$ cat src/rtl/tomasulo_pkg.sv
// Shared Tomasulo constants and the CDB broadcast record.
// Contents: default tag/data widths, reserved station tags, the idle data
// value driven on the CDB, and the cdb_bus_t {valid, tag, data} record.
package tomasulo_pkg;

  localparam int unsigned CDB_TAG_W  = 3;
  localparam int unsigned CDB_DATA_W = 16;

  // Tag 0 means "no producer"; the ADD stations occupy tags 1 and 2.
  localparam logic [CDB_TAG_W-1:0] TAG_FREE = 3'd0;
  localparam logic [CDB_TAG_W-1:0] TAG_ADD1 = 3'd1;
  localparam logic [CDB_TAG_W-1:0] TAG_ADD2 = 3'd2;

  localparam logic [CDB_DATA_W-1:0] DATA_NONE = 16'hFFF0;

  typedef struct packed {
    logic                  valid;
    logic [CDB_TAG_W-1:0]  tag;
    logic [CDB_DATA_W-1:0] data;
  } cdb_bus_t;

endpackage

$ cat src/rtl/cdb_arbiter_if.sv
// Result/CDB bundle between the ADD result sources and cdb_arbiter.
// master: result producer side (drives Req/Tag_In/Data_In, sees Ack, CDB, Pending)
// slave : the arbiter itself
interface cdb_arbiter_if
  import tomasulo_pkg::*;
#(
  parameter int unsigned N_SRC  = 2,
  parameter int unsigned TAG_W  = CDB_TAG_W,
  parameter int unsigned DATA_W = CDB_DATA_W
);
  logic [N_SRC-1:0]        Req;
  logic [N_SRC*TAG_W-1:0]  Tag_In;
  logic [N_SRC*DATA_W-1:0] Data_In;
  logic [N_SRC-1:0]        Ack;
  logic                    CDB_Valid;
  logic [TAG_W-1:0]        CDB_Tag;
  logic [DATA_W-1:0]       CDB_Data;
  logic [N_SRC-1:0]        Pending;

  modport master (
    output Req, Tag_In, Data_In,
    input  Ack, CDB_Valid, CDB_Tag, CDB_Data, Pending
  );

  modport slave (
    input  Req, Tag_In, Data_In,
    output Ack, CDB_Valid, CDB_Tag, CDB_Data, Pending
  );
endinterface

$ cat src/rtl/rr_arbiter.sv
// Combinational round-robin arbiter.
// Ports: req   - candidate vector
//        last  - index of the most recent winner; search starts at last+1
//        grant - one-hot winner, or zero when no candidate
module rr_arbiter #(
  parameter int unsigned N_SRC = 2,
  parameter int unsigned LW    = (N_SRC > 1) ? $clog2(N_SRC) : 1
) (
  input  logic [N_SRC-1:0] req,
  input  logic [LW-1:0]    last,
  output logic [N_SRC-1:0] grant
);

  logic [LW-1:0] idx;
  logic          found;

  always_comb begin
    grant = '0;
    found = 1'b0;
    idx   = '0;
    for (int unsigned k = 1; k <= N_SRC; k++) begin
      idx = LW'((32'(last) + k) % N_SRC);
      if (!found && req[idx]) begin
        grant[idx] = 1'b1;
        found      = 1'b1;
      end
    end
  end

endmodule

$ cat src/rtl/cdb_arbiter.sv
// Tomasulo write-back stage: buffers one tagged result per source and
// broadcasts one per cycle on the Common Data Bus, round-robin.
// Ports: Clock (rising edge), Reset (async, active-high), Flush (sync clear),
//        bus (cdb_arbiter_if.slave): Req/Tag_In/Data_In in, Ack out
//        (combinational), CDB_Valid/CDB_Tag/CDB_Data out (registered),
//        Pending out (slot-full flags).
// Build option: define CDB_BYPASS_EN to broadcast straight from the inputs
// at the accepting edge when every slot is empty (1-edge latency).
module cdb_arbiter
  import tomasulo_pkg::*;
#(
  parameter int unsigned N_SRC  = 2,
  parameter int unsigned TAG_W  = CDB_TAG_W,
  parameter int unsigned DATA_W = CDB_DATA_W
) (
  input  logic         Clock,
  input  logic         Reset,
  input  logic         Flush,
  cdb_arbiter_if.slave bus
);

  localparam int unsigned LW = (N_SRC > 1) ? $clog2(N_SRC) : 1;

  logic [N_SRC-1:0]  full_q, full_d;
  logic [TAG_W-1:0]  tag_q  [N_SRC];
  logic [TAG_W-1:0]  tag_d  [N_SRC];
  logic [DATA_W-1:0] data_q [N_SRC];
  logic [DATA_W-1:0] data_d [N_SRC];
  logic [LW-1:0]     last_q, last_d;
  logic              cdb_valid_q, cdb_valid_d;
  logic [TAG_W-1:0]  cdb_tag_q, cdb_tag_d;
  logic [DATA_W-1:0] cdb_data_q, cdb_data_d;

  logic [TAG_W-1:0]  tag_in  [N_SRC];
  logic [DATA_W-1:0] data_in [N_SRC];
  logic [N_SRC-1:0]  tag_nz, grant, ack, store;
  logic [LW-1:0]     g;

  function automatic logic [LW-1:0] onehot_idx(input logic [N_SRC-1:0] oh);
    logic [LW-1:0] r;
    r = '0;
    for (int unsigned i = 0; i < N_SRC; i++) begin
      if (oh[i]) r = LW'(i);
    end
    return r;
  endfunction

  always_comb begin
    for (int unsigned i = 0; i < N_SRC; i++) begin
      tag_in[i]  = bus.Tag_In[i*TAG_W +: TAG_W];
      data_in[i] = bus.Data_In[i*DATA_W +: DATA_W];
      tag_nz[i]  = (tag_in[i] != TAG_W'(TAG_FREE));
    end
  end

  rr_arbiter #(.N_SRC(N_SRC)) u_rr (
    .req   (full_q),
    .last  (last_q),
    .grant (grant)
  );

  // A granted slot empties this edge, so it may accept a new result now.
  always_comb ack = {N_SRC{!Flush}} & (~full_q | grant);

`ifdef CDB_BYPASS_EN
  logic [N_SRC-1:0] byp_req, byp_grant;

  always_comb byp_req = ((full_q == '0) && !Flush) ? (bus.Req & tag_nz) : '0;

  rr_arbiter #(.N_SRC(N_SRC)) u_rr_byp (
    .req   (byp_req),
    .last  (last_q),
    .grant (byp_grant)
  );

  // The bypass winner goes straight to the CDB and is not buffered.
  always_comb store = bus.Req & ack & tag_nz & ~byp_grant;
`else
  always_comb store = bus.Req & ack & tag_nz;
`endif

  always_comb begin
    full_d      = full_q;
    tag_d       = tag_q;
    data_d      = data_q;
    last_d      = last_q;
    cdb_valid_d = 1'b0;
    cdb_tag_d   = '0;
    cdb_data_d  = DATA_W'(DATA_NONE);
    g           = '0;
    if (Flush) begin
      full_d = '0;
    end else begin
      if (|grant) begin
        g           = onehot_idx(grant);
        cdb_valid_d = 1'b1;
        cdb_tag_d   = tag_q[g];
        cdb_data_d  = data_q[g];
        last_d      = g;
        full_d[g]   = 1'b0;
      end
`ifdef CDB_BYPASS_EN
      if (|byp_grant) begin
        g           = onehot_idx(byp_grant);
        cdb_valid_d = 1'b1;
        cdb_tag_d   = tag_in[g];
        cdb_data_d  = data_in[g];
        last_d      = g;
      end
`endif
      // Tag-0 results are acked but never stored, so they vanish here.
      for (int unsigned i = 0; i < N_SRC; i++) begin
        if (store[i]) begin
          full_d[i] = 1'b1;
          tag_d[i]  = tag_in[i];
          data_d[i] = data_in[i];
        end
      end
    end
  end

  always_ff @(posedge Clock or posedge Reset) begin
    if (Reset) begin
      full_q <= '0;
      for (int unsigned i = 0; i < N_SRC; i++) begin
        tag_q[i]  <= '0;
        data_q[i] <= DATA_W'(DATA_NONE);
      end
      last_q      <= LW'(N_SRC - 1);
      cdb_valid_q <= 1'b0;
      cdb_tag_q   <= '0;
      cdb_data_q  <= DATA_W'(DATA_NONE);
    end else begin
      full_q      <= full_d;
      tag_q       <= tag_d;
      data_q      <= data_d;
      last_q      <= last_d;
      cdb_valid_q <= cdb_valid_d;
      cdb_tag_q   <= cdb_tag_d;
      cdb_data_q  <= cdb_data_d;
    end
  end

  assign bus.Ack       = ack;
  assign bus.Pending   = full_q;
  assign bus.CDB_Valid = cdb_valid_q;
  assign bus.CDB_Tag   = cdb_tag_q;
  assign bus.CDB_Data  = cdb_data_q;

endmodule

$ cat src/flat_wrapper.sv
// flat-port wrapper written by rule: the top's interface ports become plain ports
module cdb_arbiter_flat import tomasulo_pkg::*;
#(
  parameter int unsigned N_SRC  = 2,
  parameter int unsigned TAG_W  = CDB_TAG_W,
  parameter int unsigned DATA_W = CDB_DATA_W
)
  (Clock, Reset, Flush, bus_Req, bus_Tag_In, bus_Data_In, bus_Ack, bus_CDB_Valid, bus_CDB_Tag, bus_CDB_Data, bus_Pending);
  cdb_arbiter_if #(.N_SRC(N_SRC), .TAG_W(TAG_W), .DATA_W(DATA_W)) bus_i ();
  input  logic Clock;
  input  logic Reset;
  input  logic Flush;
  input wire logic [$bits(bus_i.Req)-1:0] bus_Req;
  input wire logic [$bits(bus_i.Tag_In)-1:0] bus_Tag_In;
  input wire logic [$bits(bus_i.Data_In)-1:0] bus_Data_In;
  output wire logic [$bits(bus_i.Ack)-1:0] bus_Ack;
  output wire logic [$bits(bus_i.CDB_Valid)-1:0] bus_CDB_Valid;
  output wire logic [$bits(bus_i.CDB_Tag)-1:0] bus_CDB_Tag;
  output wire logic [$bits(bus_i.CDB_Data)-1:0] bus_CDB_Data;
  output wire logic [$bits(bus_i.Pending)-1:0] bus_Pending;
  assign bus_i.Req = bus_Req;
  assign bus_i.Tag_In = bus_Tag_In;
  assign bus_i.Data_In = bus_Data_In;
  assign bus_Ack = bus_i.Ack;
  assign bus_CDB_Valid = bus_i.CDB_Valid;
  assign bus_CDB_Tag = bus_i.CDB_Tag;
  assign bus_CDB_Data = bus_i.CDB_Data;
  assign bus_Pending = bus_i.Pending;
  cdb_arbiter #(.N_SRC(N_SRC), .TAG_W(TAG_W), .DATA_W(DATA_W)) u_core (.Clock(Clock), .Reset(Reset), .Flush(Flush), .bus(bus_i));
endmodule
$ cat config.mk
export PLATFORM = ihp-sg13g2
export DESIGN_NAME = cdb_arbiter_flat
export DESIGN_NICKNAME = d
export VERILOG_FILES = /design/src/rtl/tomasulo_pkg.sv /design/src/rtl/cdb_arbiter_if.sv /design/src/rtl/rr_arbiter.sv /design/src/rtl/cdb_arbiter.sv /design/src/flat_wrapper.sv
export SDC_FILE = /design/constraint.sdc
export NUM_CORES = 1
export LEC_CHECK = 0
export ABC_AREA = 1
export BUFFER_PORTS_ARGS = -buffer_cell sg13g2_buf_2
export CORE_MARGIN = 22
export CORE_UTILIZATION = 40
export DETAILED_ROUTE_END_ITERATION = 8
export HOLD_SLACK_MARGIN = 0.06
export PLACE_DENSITY = 0.73
export SYNTH_ARGS = -nofsm -noshare
export SYNTH_HDL_FRONTEND = slang
export SYNTH_SLANG_ARGS = --single-unit
$ cat constraint.sdc
create_clock -name Clock -period 1.8 [get_ports Clock]
set_input_delay 0.45 -clock Clock [delete_from_list [all_inputs] [get_ports Clock]]
set_output_delay 0.45 -clock Clock [all_outputs]
set_load 0.02 [all_outputs]
$ cat ihp-sg13g2_excerpts/config.mk
# Some lines of ihp-sg13g2/config.mk
# The design's config.mk overrides what is set with ?=.
export DONT_USE_CELLS += \
sg13g2_lgcp_1 \
sg13g2_sighold \
sg13g2_slgcp_1 \
sg13g2_dfrbp_2
export CORE_MARGIN ?= 17.5
export PLACE_DENSITY ?= 0.65
export MIN_ROUTING_LAYER    ?= Metal2
export MAX_ROUTING_LAYER    ?= Metal5
$ cat ihp-sg13g2_excerpts/tech.lef
# Some lines of ihp-sg13g2/lef/sg13g2_tech.lef
LAYER Metal2
  TYPE ROUTING ;
  DIRECTION VERTICAL ;
  PITCH 0.48 ;
  WIDTH 0.20 ;
END Metal2
LAYER Metal3
  TYPE ROUTING ;
  DIRECTION HORIZONTAL ;
  PITCH 0.42 ;
  WIDTH 0.20 ;
END Metal3
LAYER Metal4
  TYPE ROUTING ;
  DIRECTION VERTICAL ;
  PITCH 0.48 ;
  WIDTH 0.20 ;
END Metal4
LAYER Metal5
  TYPE ROUTING ;
  DIRECTION HORIZONTAL ;
  PITCH 0.42 ;
  WIDTH 0.20 ;
END Metal5
# Some lines of ihp-sg13g2/lef/sg13g2_stdcell.lef
SITE CoreSite
  CLASS CORE ;
  SIZE 0.48 BY 3.78 ;
END CoreSite
$ cat ihp-sg13g2_excerpts/setRC.tcl
# Some lines of ihp-sg13g2/setRC.tcl
# kohm/um and pF/um, for estimates until the routed wires are extracted.
set_layer_rc -layer Metal2 -resistance 2.53519E-03 -capacitance 1.69121E-04
set_layer_rc -layer Metal3 -resistance 1.54329E-03 -capacitance 1.82832E-04
set_layer_rc -layer Metal4 -resistance 6.31424E-04 -capacitance 1.66454E-04
set_layer_rc -layer Metal5 -resistance 6.84051E-04 -capacitance 8.57431E-05
set_wire_rc -signal -resistance 2.07259E-03 -capacitance 1.73072E-04
set_wire_rc -clock -resistance 2.48603E-03 -capacitance 1.44812E-04
$ cat ihp-sg13g2_excerpts/cells.lib
/* Excerpt of the cell library that the flow read, with its values unchanged. Cells: for some kinds
   of gate, the type with the most total area after synthesis of the first run. It also covers part
   of the worst setup path after synthesis of the first run. Some of that path's arcs have their
   delay table, with only the index points near the path's slews and loads. Further tables are
   examples, with their first few index points only. Other cells, attributes and tables are omitted.
   */
/* ihp-sg13g2/lib/sg13g2_stdcell_typ_1p20V_25C.lib */
library (sg13g2_stdcell_typ_1p20V_25C) {
  delay_model : table_lookup;
  capacitive_load_unit (1,pf);
  leakage_power_unit : "1pW";
  time_unit : "1ns";
  voltage_unit : "1V";
  nom_temperature : 25;
  nom_voltage : 1.2;
  operating_conditions (sg13g2_stdcell_typ_1p20V_25C) {
    process : 1;
    temperature : 25;
    voltage : 1.2;
  }
  lu_table_template (TIMING_DELAY_7x7ds1) {
    variable_1 : input_net_transition;
    variable_2 : total_output_net_capacitance;
  }
  power_lut_template (passive_POWER_7x1ds1) {
    variable_1 : input_transition_time;
  }
  cell (sg13g2_buf_1) {
    area : 7.2576;
    pin (X) {
      direction : "output";
      function : "A";
      timing () {
        related_pin : "A";
        timing_sense : positive_unate;
        timing_type : combinational;
        cell_rise (TIMING_DELAY_7x7ds1) {
          index_1 ("0.0186, 0.0966");
          index_2 ("0.039, 0.0648");
          values ( \
            "0.158891, 0.230819", \
            "0.192875, 0.26469" \
          );
        }
      }
    }
    pin (A) {
      direction : "input";
      capacitance : 0.00226339;
      rise_capacitance : 0.00229273;
      fall_capacitance : 0.00223405;
    }
  }
  cell (sg13g2_buf_2) {
    area : 9.072;
    cell_leakage_power : 181.545;
    pin (X) {
      direction : "output";
      function : "A";
    }
    pin (A) {
      direction : "input";
      capacitance : 0.00261926;
      rise_capacitance : 0.002663;
      fall_capacitance : 0.00257552;
    }
  }
  cell (sg13g2_dfrbpq_1) {
    area : 48.9888;
    cell_leakage_power : 510.516;
    pin (Q) {
      direction : "output";
      function : "IQ";
    }
    pin (CLK) {
      direction : "input";
      capacitance : 0.00276968;
      rise_capacitance : 0.00296935;
      fall_capacitance : 0.00253673;
      internal_power () {
        rise_power (passive_POWER_7x1ds1) {
          index_1 ("0.0186, 0.0966, 0.174");
          values ( \
            "0.0110468, 0.0106605, 0.0106869" \
          );
        }
      }
    }
    pin (D) {
      direction : "input";
      capacitance : 0.00141962;
      rise_capacitance : 0.00140953;
      fall_capacitance : 0.00142972;
    }
    pin (RESET_B) {
      direction : "input";
      capacitance : 0.00508666;
      rise_capacitance : 0.00509659;
      fall_capacitance : 0.00507838;
    }
    ff (IQ,IQN) {
      clear : "RESET_B'";
      clocked_on : "CLK";
      next_state : "D";
    }
  }
  cell (sg13g2_inv_1) {
    area : 5.4432;
    cell_leakage_power : 63.0032;
    pin (Y) {
      direction : "output";
      function : "!(A)";
      timing () {
        related_pin : "A";
        timing_sense : negative_unate;
        timing_type : combinational;
        cell_rise (TIMING_DELAY_7x7ds1) {
          index_1 ("0.0186, 0.0966, 0.174");
          index_2 ("0.001, 0.0234");
          values ( \
            "0.0205647, 0.0848969", \
            "0.0398334, 0.127379", \
            "0.0494593, 0.16103" \
          );
        }
      }
    }
    pin (A) {
      direction : "input";
      capacitance : 0.00286745;
      rise_capacitance : 0.0029192;
      fall_capacitance : 0.00281571;
    }
  }
  cell (sg13g2_nand2_1) {
    area : 7.2576;
    cell_leakage_power : 81.2456;
    pin (Y) {
      direction : "output";
      function : "!(A*B)";
    }
    pin (A) {
      direction : "input";
      capacitance : 0.00288593;
      rise_capacitance : 0.00292764;
      fall_capacitance : 0.00284422;
    }
    pin (B) {
      direction : "input";
      capacitance : 0.00297812;
      rise_capacitance : 0.00309603;
      fall_capacitance : 0.0028602;
    }
  }
  cell (sg13g2_nor2_1) {
    area : 7.2576;
    cell_leakage_power : 82.9235;
    pin (Y) {
      direction : "output";
      function : "!(A+B)";
    }
    pin (A) {
      direction : "input";
      capacitance : 0.00304068;
      rise_capacitance : 0.00301218;
      fall_capacitance : 0.00306918;
    }
    pin (B) {
      direction : "input";
      capacitance : 0.00291906;
      rise_capacitance : 0.00299277;
      fall_capacitance : 0.00284534;
    }
  }
  cell (sg13g2_nor2b_2) {
    area : 12.7008;
    pin (Y) {
      direction : "output";
      function : "!(A+!B_N)";
      timing () {
        related_pin : "B_N";
        timing_sense : positive_unate;
        timing_type : combinational;
        cell_rise (TIMING_DELAY_7x7ds1) {
          index_1 ("0.0186, 0.0966");
          index_2 ("0.001, 0.0468, 0.078");
          values ( \
            "0.0785573, 0.213982, 0.30378", \
            "0.116584, 0.252127, 0.34221" \
          );
        }
      }
    }
    pin (A) {
      direction : "input";
      capacitance : 0.00567165;
      rise_capacitance : 0.00582798;
      fall_capacitance : 0.00551533;
    }
    pin (B_N) {
      direction : "input";
      capacitance : 0.00268047;
      rise_capacitance : 0.00272502;
      fall_capacitance : 0.00263592;
    }
  }
}
# Yosys cells after proc, flatten, opt, wreduce, memory -nomap -nowiden
# Cells that the tools add are included.
# op_classes
reduce_logical	14
bitwise	10
magnitude_cmp	7
mux	32
addsub	2
# ops
cell	n
$mux W16	5
$mux W1	15
$mux W3	5
$reduce_bool A3 Y1	4
$and A2 B2 Y2	4
$mux W2	4
$lt A1 B2 Y1 const B	3
$reduce_and A2 Y1	3
$logic_and A1 B1 Y1	4
$not A2 Y2	2
$or A2 B2 Y2	2
$demux W1 S1	3
$ge A1 B1 Y1 const B	3
$add A1 B1 Y1 const B	2
$ge A2 B2 Y1 const B	1
$logic_not A1 Y1	2
$not A1 Y2	1
$reduce_or A2 Y1	1
$not A1 Y1	1
# word_totals
in_bits	43
out_inout_bits	24
reg_bits	61
elab_cells	75

# Longest topological paths before layout
# Gate-level depths: netlist of the first run.
# logic_depth
depth_word	20
depth_mapped	7
ltp_nobuf	6

# Modules after synthesis
# From an unflattened synthesis of the first run, not the netlist that was laid out.
# unflattened
hier_cells	315
hier_area_um2	5018.6
# by_module_without_submodules
mod	area_per_inst_um2	n_inst	cells_per_inst	seq_area_each_um2
cdb_arbiter	4973.3	1	310	2988.3
rr_arbiter	45.4	1	5	0.0

# Worst setup path before layout of the first run
# OpenSTA, ideal clock, no wires.
# synth_timing
kind	input port to output port
startpoint	input Flush
endpoint	output bus_Ack[0]
setup_slack_ns	0.544
arrival_time_ns	0.806
path_buffers	1
required_ns	1.350
stages	3
path_cell_list	inv_1 nor2b_2 buf_1
# synth_between
elab_chain_cells	2
# synth_lines
item	line_no	rtl
start, declared	flat_wrapper.sv:12	input logic Flush;
$logic_not A1 Y1	cdb_arbiter.sv:63	always_comb ack = {N_SRC{!Flush}} & (~full_q | grant);
$and A2 B2 Y2	cdb_arbiter.sv:63	
end, declared	flat_wrapper.sv:16	output wire logic [$bits(bus_i.Ack)-1:0] bus_Ack;
# Every way passes these cells.

# Worst setup path in the final report of the first run
# layout_timing
startpoint	register u_core.last_q
endpoint	output bus_Ack[1]
# layout_between
elab_chain_cells	10
word_cells_on_any_way	24
classes_between	add/sub (2); order compare (4); mux (11); bitwise (3); reduce/logical (4)
# layout_lines
item	line_no	rtl
start, declared	cdb_arbiter.sv:29	logic [LW-1:0] last_q, last_d;
start signal, assigned	cdb_arbiter.sv:129	last_q <= LW'(N_SRC - 1);
start signal, assigned	cdb_arbiter.sv:137	last_q <= last_d;
$add A1 B1 Y1	rr_arbiter.sv:22	idx = LW'((32'(last) + k) % N_SRC);
$lt A1 B2 Y1 (implied by the code) / $ge A1 B1 Y1 (equally long branches)	rr_arbiter.sv:24	grant[idx] = 1'b1;
$logic_and A1 B1 Y1 (implied by the code)	rr_arbiter.sv:24	
$mux W1 (implied by the code)	rr_arbiter.sv:24	
$demux W1 S1	rr_arbiter.sv:24	
$mux W2	rr_arbiter.sv:23	if (!found && req[idx]) begin
$or A2 B2 Y2 (no line)	--	
$mux W2 *	rr_arbiter.sv:23	
$or A2 B2 Y2 *	cdb_arbiter.sv:63	
$and A2 B2 Y2 *	cdb_arbiter.sv:63	
# Mark *: on every way between the ends. The rest lies on a longest branch, timed or not. The select of a mux whose other input is x is not followed.

# The excerpt's cells in the synthesized netlist of the first run
# synth_cell_usage
lib_cell	n	total_area_um2
dfrbpq_1	61	2988.3
nand2_1	78	566.1
nor2_1	44	319.3
inv_1	45	244.9
buf_2	9	81.6
nor2b_2	4	50.8
buf_1	5	36.3
other types (7)	66	606.0
all cells	312	4893.4

# Cell delays on the worst setup path before layout of the first run
# OpenSTA, ideal clock, no wires.
# synth_launch
kind	input port to output port
port_arrival_ns	0.4500
# synth_path_arcs
lib_cell	arc	edges	input_slew_ns	fanout	output_load_pF	arc_delay_ns	t_out_ns
inv_1	A to Y	fall to rise	0.0000	3	0.0088	0.0363	0.4863
nor2b_2	B_N to Y	rise to rise	0.0398	3	0.0105	0.1171	0.6034
buf_1	A to X	rise to rise	0.0630	10	0.0478	0.2028	0.8062
# synth_path_end
arrival_time_ns	0.8062
required_ns	1.3500
setup_slack_ns	0.5438

==> flow_summary.ini, run 1 <==
[critical_path]
required_ns = 1.35
worstSetupStartpointType = flip-flop
crit_arrival_ns = 0.98
max_stage_delay_ns = 0.21
setup.worst_path.end_class = output pin
r2r-start = u_core.last_q
worst_path_max_delay_cell = dfrbpq_1
cp_max_fo = 7
worstRegToRegCells = 6
timing.rr.end = u_core.bus.CDB_Tag[0]
worstPathCellList = inv_1 -> nor2b_2 -> nor2b_2 -> buf_2
worstSetupPathType = flip-flop to output pin
crit_buf_inv = 2
critPathTopFamily = simple AND/OR/NAND/NOR gates
r2r_slack_ns = 0.63
crit_path_frequent_cell = nor2b_2

[synth]
syn_area_um2 = 4890
synth-compound-area-share_pct = 0.927
synth_cells = 312
muxShareOfSynthArea_pct = 0
synth_top_cell_by_area = dfrbpq_1
synth_cell_type_count = 14
yosysWarnings = 1
syn-num-nets = 355
synthTopCellsByArea = dfrbpq_1 61%, nand2_1 12%, nand3_1 7.0%, nor2_1 6.5%, inv_1 5.0%
synth_xor_area_share_pct = 0
yosysSeqAreaShare_pct = 61.1
synth-simple-area-share_pct = 30.1
synthDominantCellAreaShare_pct = 61.1
ys_ff_latch = 61
synth_comb_area_leader = simple AND/OR/NAND/NOR gates
synth.avg_cell_area_um2 = 15.7

[run]
drv_cap = 0

[timing]
hold_viol_final = 0
clock.fmax_mhz = 699
fin_setup_tns_ns = 0
setup_viol = 0
worstMarginPinSlew_ns = 0.328
rsz0062_at_grt = false
layout_min_cycle_time_ns = 1.43
final.period_utilization_pct = 79.5
worst_slack_ns = 0.369
slew_violations = 0
slew_headroom_pct = 86.9
fin_skew_ns = 0.00277
drv_fanout = 1

[floorplanning]
rows = 29
start_util_pct = 40.4
dieArea_um2 = 23900
io_pins = 67
tapCellCount = 0
die_w_um = 155
fp.dieH_um = 155
core-area_um2 = 12100

[detailed_routing]
drc = 0
first_pass_iters = 4
metal3WireLength_um = 3710
routed.top_layer = Metal5
wl_metal4_um = 335
wl_per_cell_um = 22.5
drtIter0Drc = 92
wl_metal2_um = 5290
routed_wl_um = 9350
post_drt_via_cell_ratio = 5.27
dr_total_vias = 2189
ant_nets = 0

[place]
dpl.hpwl_um = 7680
postPlaceCellArea_um2 = 5610
pre_cts_slack_ns = 0.352
gp_congestion = 0.484
port-buffer-count = 66
placed_cells = 395

[min_path]
hold_path_class = input port to flip-flop
min-delay-start = Flush
hold_end = u_core.bus.Pending[1]
holdPathStages = 2

[cts]
cts_tree = done
cts_root_buf = buf_4
cts.sinks = 61
post_cts_resized = 0
clk_pin_slew_ns = 0.03
cts_max_level = 4
cts_setup_buffers = 0
numCtsBuffers = 17
clk_latency_ns = 0.32
clock_path_buffers = 2
ctsHoldBuffers = 0

[power_and_ir_drop]
p_leak_nw = 409
peakVddDrop_mv = 6.79
p_per_area_nw_per_um2 = 566

[layout]
instances_no_fill = 415
nets = 457
final_util_pct = 49.7
fin_area_um2 = 6020
diodes = 0
syn2layout_area_growth_pct = 23.0
drive_above_1_share_pct = 22.2

[outcome]
status = finished, violations left
violations = max-fanout violations

[grt]
grt_overflow = 0
grt_antenna_before_repair = 0
grt_max_degree = 17
grt_pass1_vias = 2381
track_usage_pct = 5.73
grt_pass1_wl_um = 15000
## flip-flops by register name, summed over array words and instances, names as in the netlist
name	flops
u_core.bus.CDB_Data	16
u_core.bus.CDB_Tag	3
u_core.bus.CDB_Valid	1
u_core.bus.Pending	2
u_core.data_q	32
u_core.last_q	1
u_core.tag_q	6
## report_power, final
| group | switching [mW] | internal (mW) |
|---|---|---|
| Clock | 0.359 | 0.672 |
| Sequential | 0.0474 | 2.03 |
| Combinational | 0.175 | 0.123 |
## cells in the mapped netlist
cell and count:
buf_2 9, inv_1 45, nor2_1 44, dfrbpq_1 61
nor2b_2 4, inv_2 1, nand3_1 38, nor3_1 19
o21ai_1 2, nand2_2 2, buf_1 5, a21oi_1 3
nand2_1 78, buf_4 1
## worst max path at each step
stage	from	to	slack, ns	depth (start not counted)
after detailed placement	Flush	u_core.data_q[24]	0.35	7
after CTS	u_core.last_q	bus_Ack[1]	0.37	4
final	u_core.last_q	bus_Ack[1]	0.37	4
after floorplan	Reset	u_core.bus.CDB_Data[0]	0.07	1
after global routing	u_core.last_q	bus_Ack[1]	0.30	4
after global placement	Flush	u_core.data_q[20]	0.40	7
## through the flow
step	hold slack (ns)	power (mW)
global route	0.232	3.53
floorplan	0.266	2.27
detailed placement	0.279	2.39
finish	0.259	3.40
CTS	0.250	3.42
global placement	0.276	2.38
## cell type report
type | instances | area (um^2)
Clock inverter | 3 | 16.3
Inverter | 46 | 252
Sequential cell | 61 | 2990
Timing Repair Buffer | 98 | 849
Clock buffer | 17 | 392
Multi-Input combinational cell | 190 | 1520
Fill cell | 716 | 6080
## worst register-to-register path: cells and delay by family, from the launching register on
family | cells | stage delay [ns]
AOI/OAI and AO/OA | 1 | 0.26
DFF | 1 | 0.21
buffers and inverters | 3 | 0.40
and+or+nand+nor | 2 | 0.18
## layer usage
metal / GRT usage [%] / vias up
Metal5: 0 / -
Metal4: 0 / 2
Metal3: 8.38 / 41
Metal2: 15.4 / 936
Metal1: - / 1210
## kinds of logic after synthesis
logic type,Yosys count
AND/OR/NAND/NOR,185
flip-flops,61
AO/OA/AOI/OAI,5
buffers and inverters,61
## layout by cell type (no fill, tap or decap), drive strengths merged
master	Yosys	routed
nand2	80	80
dfrbpq	61	61
nor2b	4	4
nand3	38	38
buf	15	115
nor2	44	44
o21ai	2	2
nor3	19	19
inv	46	49
a21oi	3	3
Power figures use the tool's default switching activity.
==> inputs of run 2 (changes only) <==
ABC_AREA = 0   (was 1)
clock period = 1.2 ns   (was 1.8 ns; I/O delays follow)
==> flow_summary.ini, run 2 <==
[layout]
diodes = 0
layout_common_cells = 74 x buf_2, 58 x dfrbpq_1, 43 x inv_1, 38 x mux2_1, 23 x o21ai_1
drive_above_1_share_pct = 31.1
top_register = u_core.data_q
nFillCells = 646
nets = 380
syn2layout_area_growth_pct = 24.8
instances_no_fill = 338
largest_reg_flops = 32
seqCellArea_um2 = 2990
multiInputGateArea_um2 = 1400
mostFrequentLayoutCell = buf_2

[critical_path]
timing.rr.end = u_core.tag_q[2]
r2r-start = u_core.bus.Pending[0]
cp_max_fo = 2
r2r_slack_ns = 0.05
max_stage_delay_ns = 0.19
setup.worst_path.end_class = output pin
worstSetupPathType = flip-flop to output pin
worstRegToRegCells = 8
worstSetupStartpointType = flip-flop
worst_path_max_delay_cell = dfrbpq_2
crit_arrival_ns = 0.89
worstPathCellList = buf_1 -> and3_1 -> nor2_1 -> buf_2
required_ns = 0.90

[floorplanning]
io_pins = 67
dieArea_um2 = 23700
fp.dieH_um = 154
core-area_um2 = 11600
die_w_um = 154
start_util_pct = 41.6
rows = 28
tapCellCount = 0

[timing]
clock.fmax_mhz = 840
rsz0062_at_grt = true
slew_violations = 0
hold_viol_final = 0
drv_fanout = 1
setup_viol = 0
layout_min_cycle_time_ns = 1.19
slew_headroom_pct = 83.0
worst_slack_ns = 0.00979
fin_setup_tns_ns = 0
worstMarginPinSlew_ns = 0.425
fin_skew_ns = 0.00254
whs_ns = 0.155
final.period_utilization_pct = 99.2

[synth]
synthDominantCellAreaShare_pct = 62.0
yosysWarnings = 1
syn-num-nets = 273
synthTopCellsByArea = dfrbpq_1 62%, mux2_1 14%, inv_1 4.6%, o21ai_1 4.3%, a21oi_1 3.8%
synth.avg_cell_area_um2 = 21.0
ys_ff_latch = 61
synth_cells = 230
synth_top_cell_by_area = dfrbpq_1
yosysSeqAreaShare_pct = 62.0
ys_top_cells_by_count = 61 x dfrbpq_1, 41 x inv_1, 38 x mux2_1, 23 x o21ai_1
yosysMostFrequentCell = dfrbpq_1
syn_area_um2 = 4820
synth_cell_type_count = 21
synth_flop_cell = dfrbpq_1

[cts]
numCtsBuffers = 17
cts_root_buf = buf_4
clk_latency_ns = 0.33
clock_path_buffers = 2
cts_max_level = 4
clk_pin_slew_ns = 0.03
cts.sinks = 61
ctsHoldBuffers = 0
cts_tree = done

[grt]
grt_pass1_vias = 2060
grt_antenna_before_repair = 0
grt_max_degree = 17
track_usage_pct = 5.24
grt_pass1_wl_um = 13200
grt_overflow = 0

[detailed_routing]
post_drt_via_cell_ratio = 5.42
routed_wl_um = 8680
ant_nets = 0
drc = 0
first_pass_iters = 4
dr_total_vias = 1832
wl_per_cell_um = 25.7
drtIter0Drc = 98

[power_and_ir_drop]
peakVddDrop_mv = 7.23
seqPwrFrac_pct = 60.9
switching_power_uw = 855
p_per_area_nw_per_um2 = 868
p_int_mw = 4.37
clkPwrFrac_pct = 29.5
swShare_pct = 16.4
p_leak_nw = 388
pwr-share-comb_pct = 9.6
power_mw = 5.22

[outcome]
violations = max-fanout violations
status = finished, violations left

[place]
port-buffer-count = 66
gp_congestion = 0.509
pre_cts_slack_ns = -0.0199
placed_cells = 313
dpl.hpwl_um = 6950

[min_path]
hold_end = u_core.bus.Pending[1]
holdPathStages = 3
hold_path_class = input port to flip-flop
min-delay-start = bus_Req[1]

[run]
drv_cap = 0
run 2: changes by cell type after synthesis, sizes merged, moves of 2 or more:
cell / delta
nand2: -79
nor2: -43
mux2: +38
o21ai: +21
nand3: -18
nor3: -18
a21oi: +17
inv: -5
nor2b: -3
and2: +2
run 2: area by class of cell:
cell class	instances	share of cell area (%)
Multi-Input combinational cell	113	23.2
Clock buffer	17	6.51
Timing Repair Buffer	103	16.5
Clock inverter	3	0.271
Sequential cell	61	49.7
Inverter	41	3.74
run 2: routing by layer:
| metal | share of wire (%) | track usage (%) | vias to the layer above | wire length (um) |
|---|---|---|---|---|
| Metal5 | 0 | 0 | - | 0 |
| Metal4 | 1.9 | 0.292 | 0 | 164 |
| Metal3 | 46 | 8.48 | 19 | 3960 |
| Metal2 | 53 | 12.7 | 783 | 4560 |
| Metal1 | - | - | 1030 | - |
run 2: through the flow:
step / instance area (um^2) / util, %
after CTS: 5960 / 51.5
final: 6020 / 52.0
after detailed placement: 5500 / 47.5
after floorplan: 4820 / -
after global placement: 5500 / 47.5
after global routing: 6020 / 52.0
run 2: critical path: cells and delay by family (launching register included):
kind | cells | cell delay [ns]
and+or+nand+nor | 2 | 0.20
buffers and inverters | 2 | 0.17
DFF | 1 | 0.19
run 2: cells by family after synthesis:
logic type | Yosys count | synth area share (%)
compound gates | 43 | 8.09
buf+inv | 56 | 9.10
flops | 61 | 62.0
mux | 38 | 14.3
simple gates | 32 | 6.55
run 2: worst max path at each step:
stage,from,to,cells after the start
finish,u_core.bus.Pending[0],bus_Ack[0],4
global route,u_core.bus.Pending[0],bus_Ack[1],4
CTS,u_core.bus.Pending[0],bus_Ack[1],4
detailed placement,bus_Tag_In[2],u_core.data_q[26],5
global placement,Flush,u_core.data_q[11],6
floorplan,Reset,u_core.bus.CDB_Data[0],1
run 2: timing repair:
action	4_1_cts	5_1_grt
resized for setup	6	7
setup buffers	3	2
pin swaps	2	1
endpoints found under the setup margin	1	21
cloned	0	0
run 2: power by group through the flow:
stage | Combinational (mW) | Sequential [mW] | Clock, mW
finish | 0.504 | 3.18 | 1.54
global route | 0.553 | 3.20 | 1.65
CTS | 0.498 | 3.18 | 1.57
detailed placement | 0.489 | 3.20 | 0
global placement | 0.479 | 3.20 | 0
floorplan | 0.327 | 3.18 | 0
==> inputs of run 3 (changes only) <==
PLACE_DENSITY = 0.7   (was 0.73)
clock period = 1.33 ns   (was 1.2 ns; I/O delays follow)
==> flow_summary.ini, run 3 (synthesis results as in run 2) <==
[outcome]
status = finished, violations left
violations = max-fanout violations

[timing]
setup_viol = 0
drv_fanout = 1
hold_viol_final = 0
worstMarginPinSlew_ns = 0.316
slew_violations = 0
fin_setup_tns_ns = 0
fin_skew_ns = 0.00895
clock.fmax_mhz = 804
rsz0062_at_grt = false
slew_headroom_pct = 87.4
final.period_utilization_pct = 93.5
layout_min_cycle_time_ns = 1.24
worst_slack_ns = 0.0867

[floorplanning]
tapCellCount = 0
start_util_pct = 41.6
fp.dieH_um = 154
rows = 28
die_w_um = 154
io_pins = 67
dieArea_um2 = 23700
core-area_um2 = 11600

[grt]
grt_max_degree = 17
track_usage_pct = 5.34
grt_overflow = 0
grt_pass1_vias = 1993
grt_antenna_before_repair = 0
grt_pass1_wl_um = 13500

[layout]
layout_common_cells = 72 x buf_2, 61 x dfrbpq_1, 43 x inv_1, 38 x mux2_1
final_util_pct = 50.8
nFillCells = 663
instances_no_fill = 333
drive_above_1_share_pct = 28.2
diodes = 0
syn2layout_area_growth_pct = 21.9
seqCellArea_um2 = 2990
top_register = u_core.data_q
multiInputGateArea_um2 = 1400
nets = 375
largest_reg_flops = 32
mostFrequentLayoutCell = buf_2

[critical_path]
worstSetupStartpointType = flip-flop
r2r_slack_ns = 0.17
setup.worst_path.end_class = output pin
worstSetupPathType = flip-flop to output pin
required_ns = 1.00
cp-startpoint = u_core.bus.Pending[0]
cp_max_fo = 7
worstRegToRegCells = 5
crit_arrival_ns = 0.91
r2r-start = u_core.last_q

[place]
dpl.hpwl_um = 7270
pre_cts_slack_ns = 0.0469
port-buffer-count = 66
gp_congestion = 0.505
placed_cells = 312

[cts]
cts_max_level = 4
clock_path_buffers = 2
cts.sinks = 61
clk_latency_ns = 0.33
clk_pin_slew_ns = 0.03
ctsHoldBuffers = 0
post_cts_resized = 0
cts_tree = done
cts_setup_buffers = 0
cts_root_buf = buf_4
numCtsBuffers = 17

[power_and_ir_drop]
p_per_area_nw_per_um2 = 800
peakVddDrop_mv = 7.68
p_int_mw = 3.92
power_mw = 4.70
clkPwrFrac_pct = 29.8
switching_power_uw = 784
p_leak_nw = 392
pwr-share-comb_pct = 9.2
seqPwrFrac_pct = 61.0
swShare_pct = 16.7

[detailed_routing]
dr_total_vias = 1809
wl_per_cell_um = 27.0
routed_wl_um = 8990
ant_nets = 0
drtIter0Drc = 79
first_pass_iters = 4
drc = 0
post_drt_via_cell_ratio = 5.43

[min_path]
holdPathStages = 2
min-delay-start = Flush
hold_path_class = input port to flip-flop

[run]
drv_cap = 0
-- run 3: cell types whose count changed in the layout (fill, tap and decap cells not counted), sizes merged --
cell and delta:
buf -5
-- run 3: final cells by class --
cell class,count,area share (%)
clock buffer,17,6.66
clock inverter,3,0.278
inverter,41,3.83
multi-input combinational,113,23.7
sequential,61,50.8
timing repair buffer,98,14.7
-- run 3: power groups by stage --
| stage | Sequential [mW] | Clock (mW) | Combinational, mW |
|---|---|---|---|
| finish | 2.87 | 1.40 | 0.434 |
| global placement | 2.89 | 0 | 0.428 |
| detailed placement | 2.89 | 0 | 0.435 |
| global route | 2.89 | 1.50 | 0.476 |
| CTS | 2.87 | 1.43 | 0.437 |
| floorplan | 2.87 | 0 | 0.295 |
-- run 3: critical path: stages (launching register included) --
cell and delay, ns:
dfrbpq_1 0.25, nand3b_1 0.14, and2_1 0.10, buf_2 0.09
-- run 3: final timing paths --
kind | end
setup / recovery | bus_Ack[1]
hold / removal | u_core.bus.Pending[1]
setup reg to reg | u_core.data_q[5]
hold reg to reg | u_core.bus.CDB_Data[1]
max in group asynchronous | u_core.bus.CDB_Data[2]
min in group asynchronous | u_core.data_q[6]
-- run 3: stage by stage --
| stage | cell area (um^2) | hold slack (ns) |
|---|---|---|
| 2_1_floorplan | 4820 | 0.277 |
| 5_1_grt | 5880 | 0.165 |
| 3_5_place_dp | 5460 | 0.298 |
| 4_1_cts | 5870 | 0.166 |
| 6_report | 5880 | 0.177 |
| 3_3_place_gp | 5460 | 0.295 |
-- run 3: per-layer routing --
| metal | wire, um | global-route usage, % | vias to the layer above |
|---|---|---|---|
| Metal2 | 5080 | 14.3 | 778 |
| Metal4 | 141 | 0 | 0 |
| Metal5 | 0 | 0 | - |
| Metal3 | 3760 | 7.86 | 19 |
| Metal1 | - | - | 1012 |
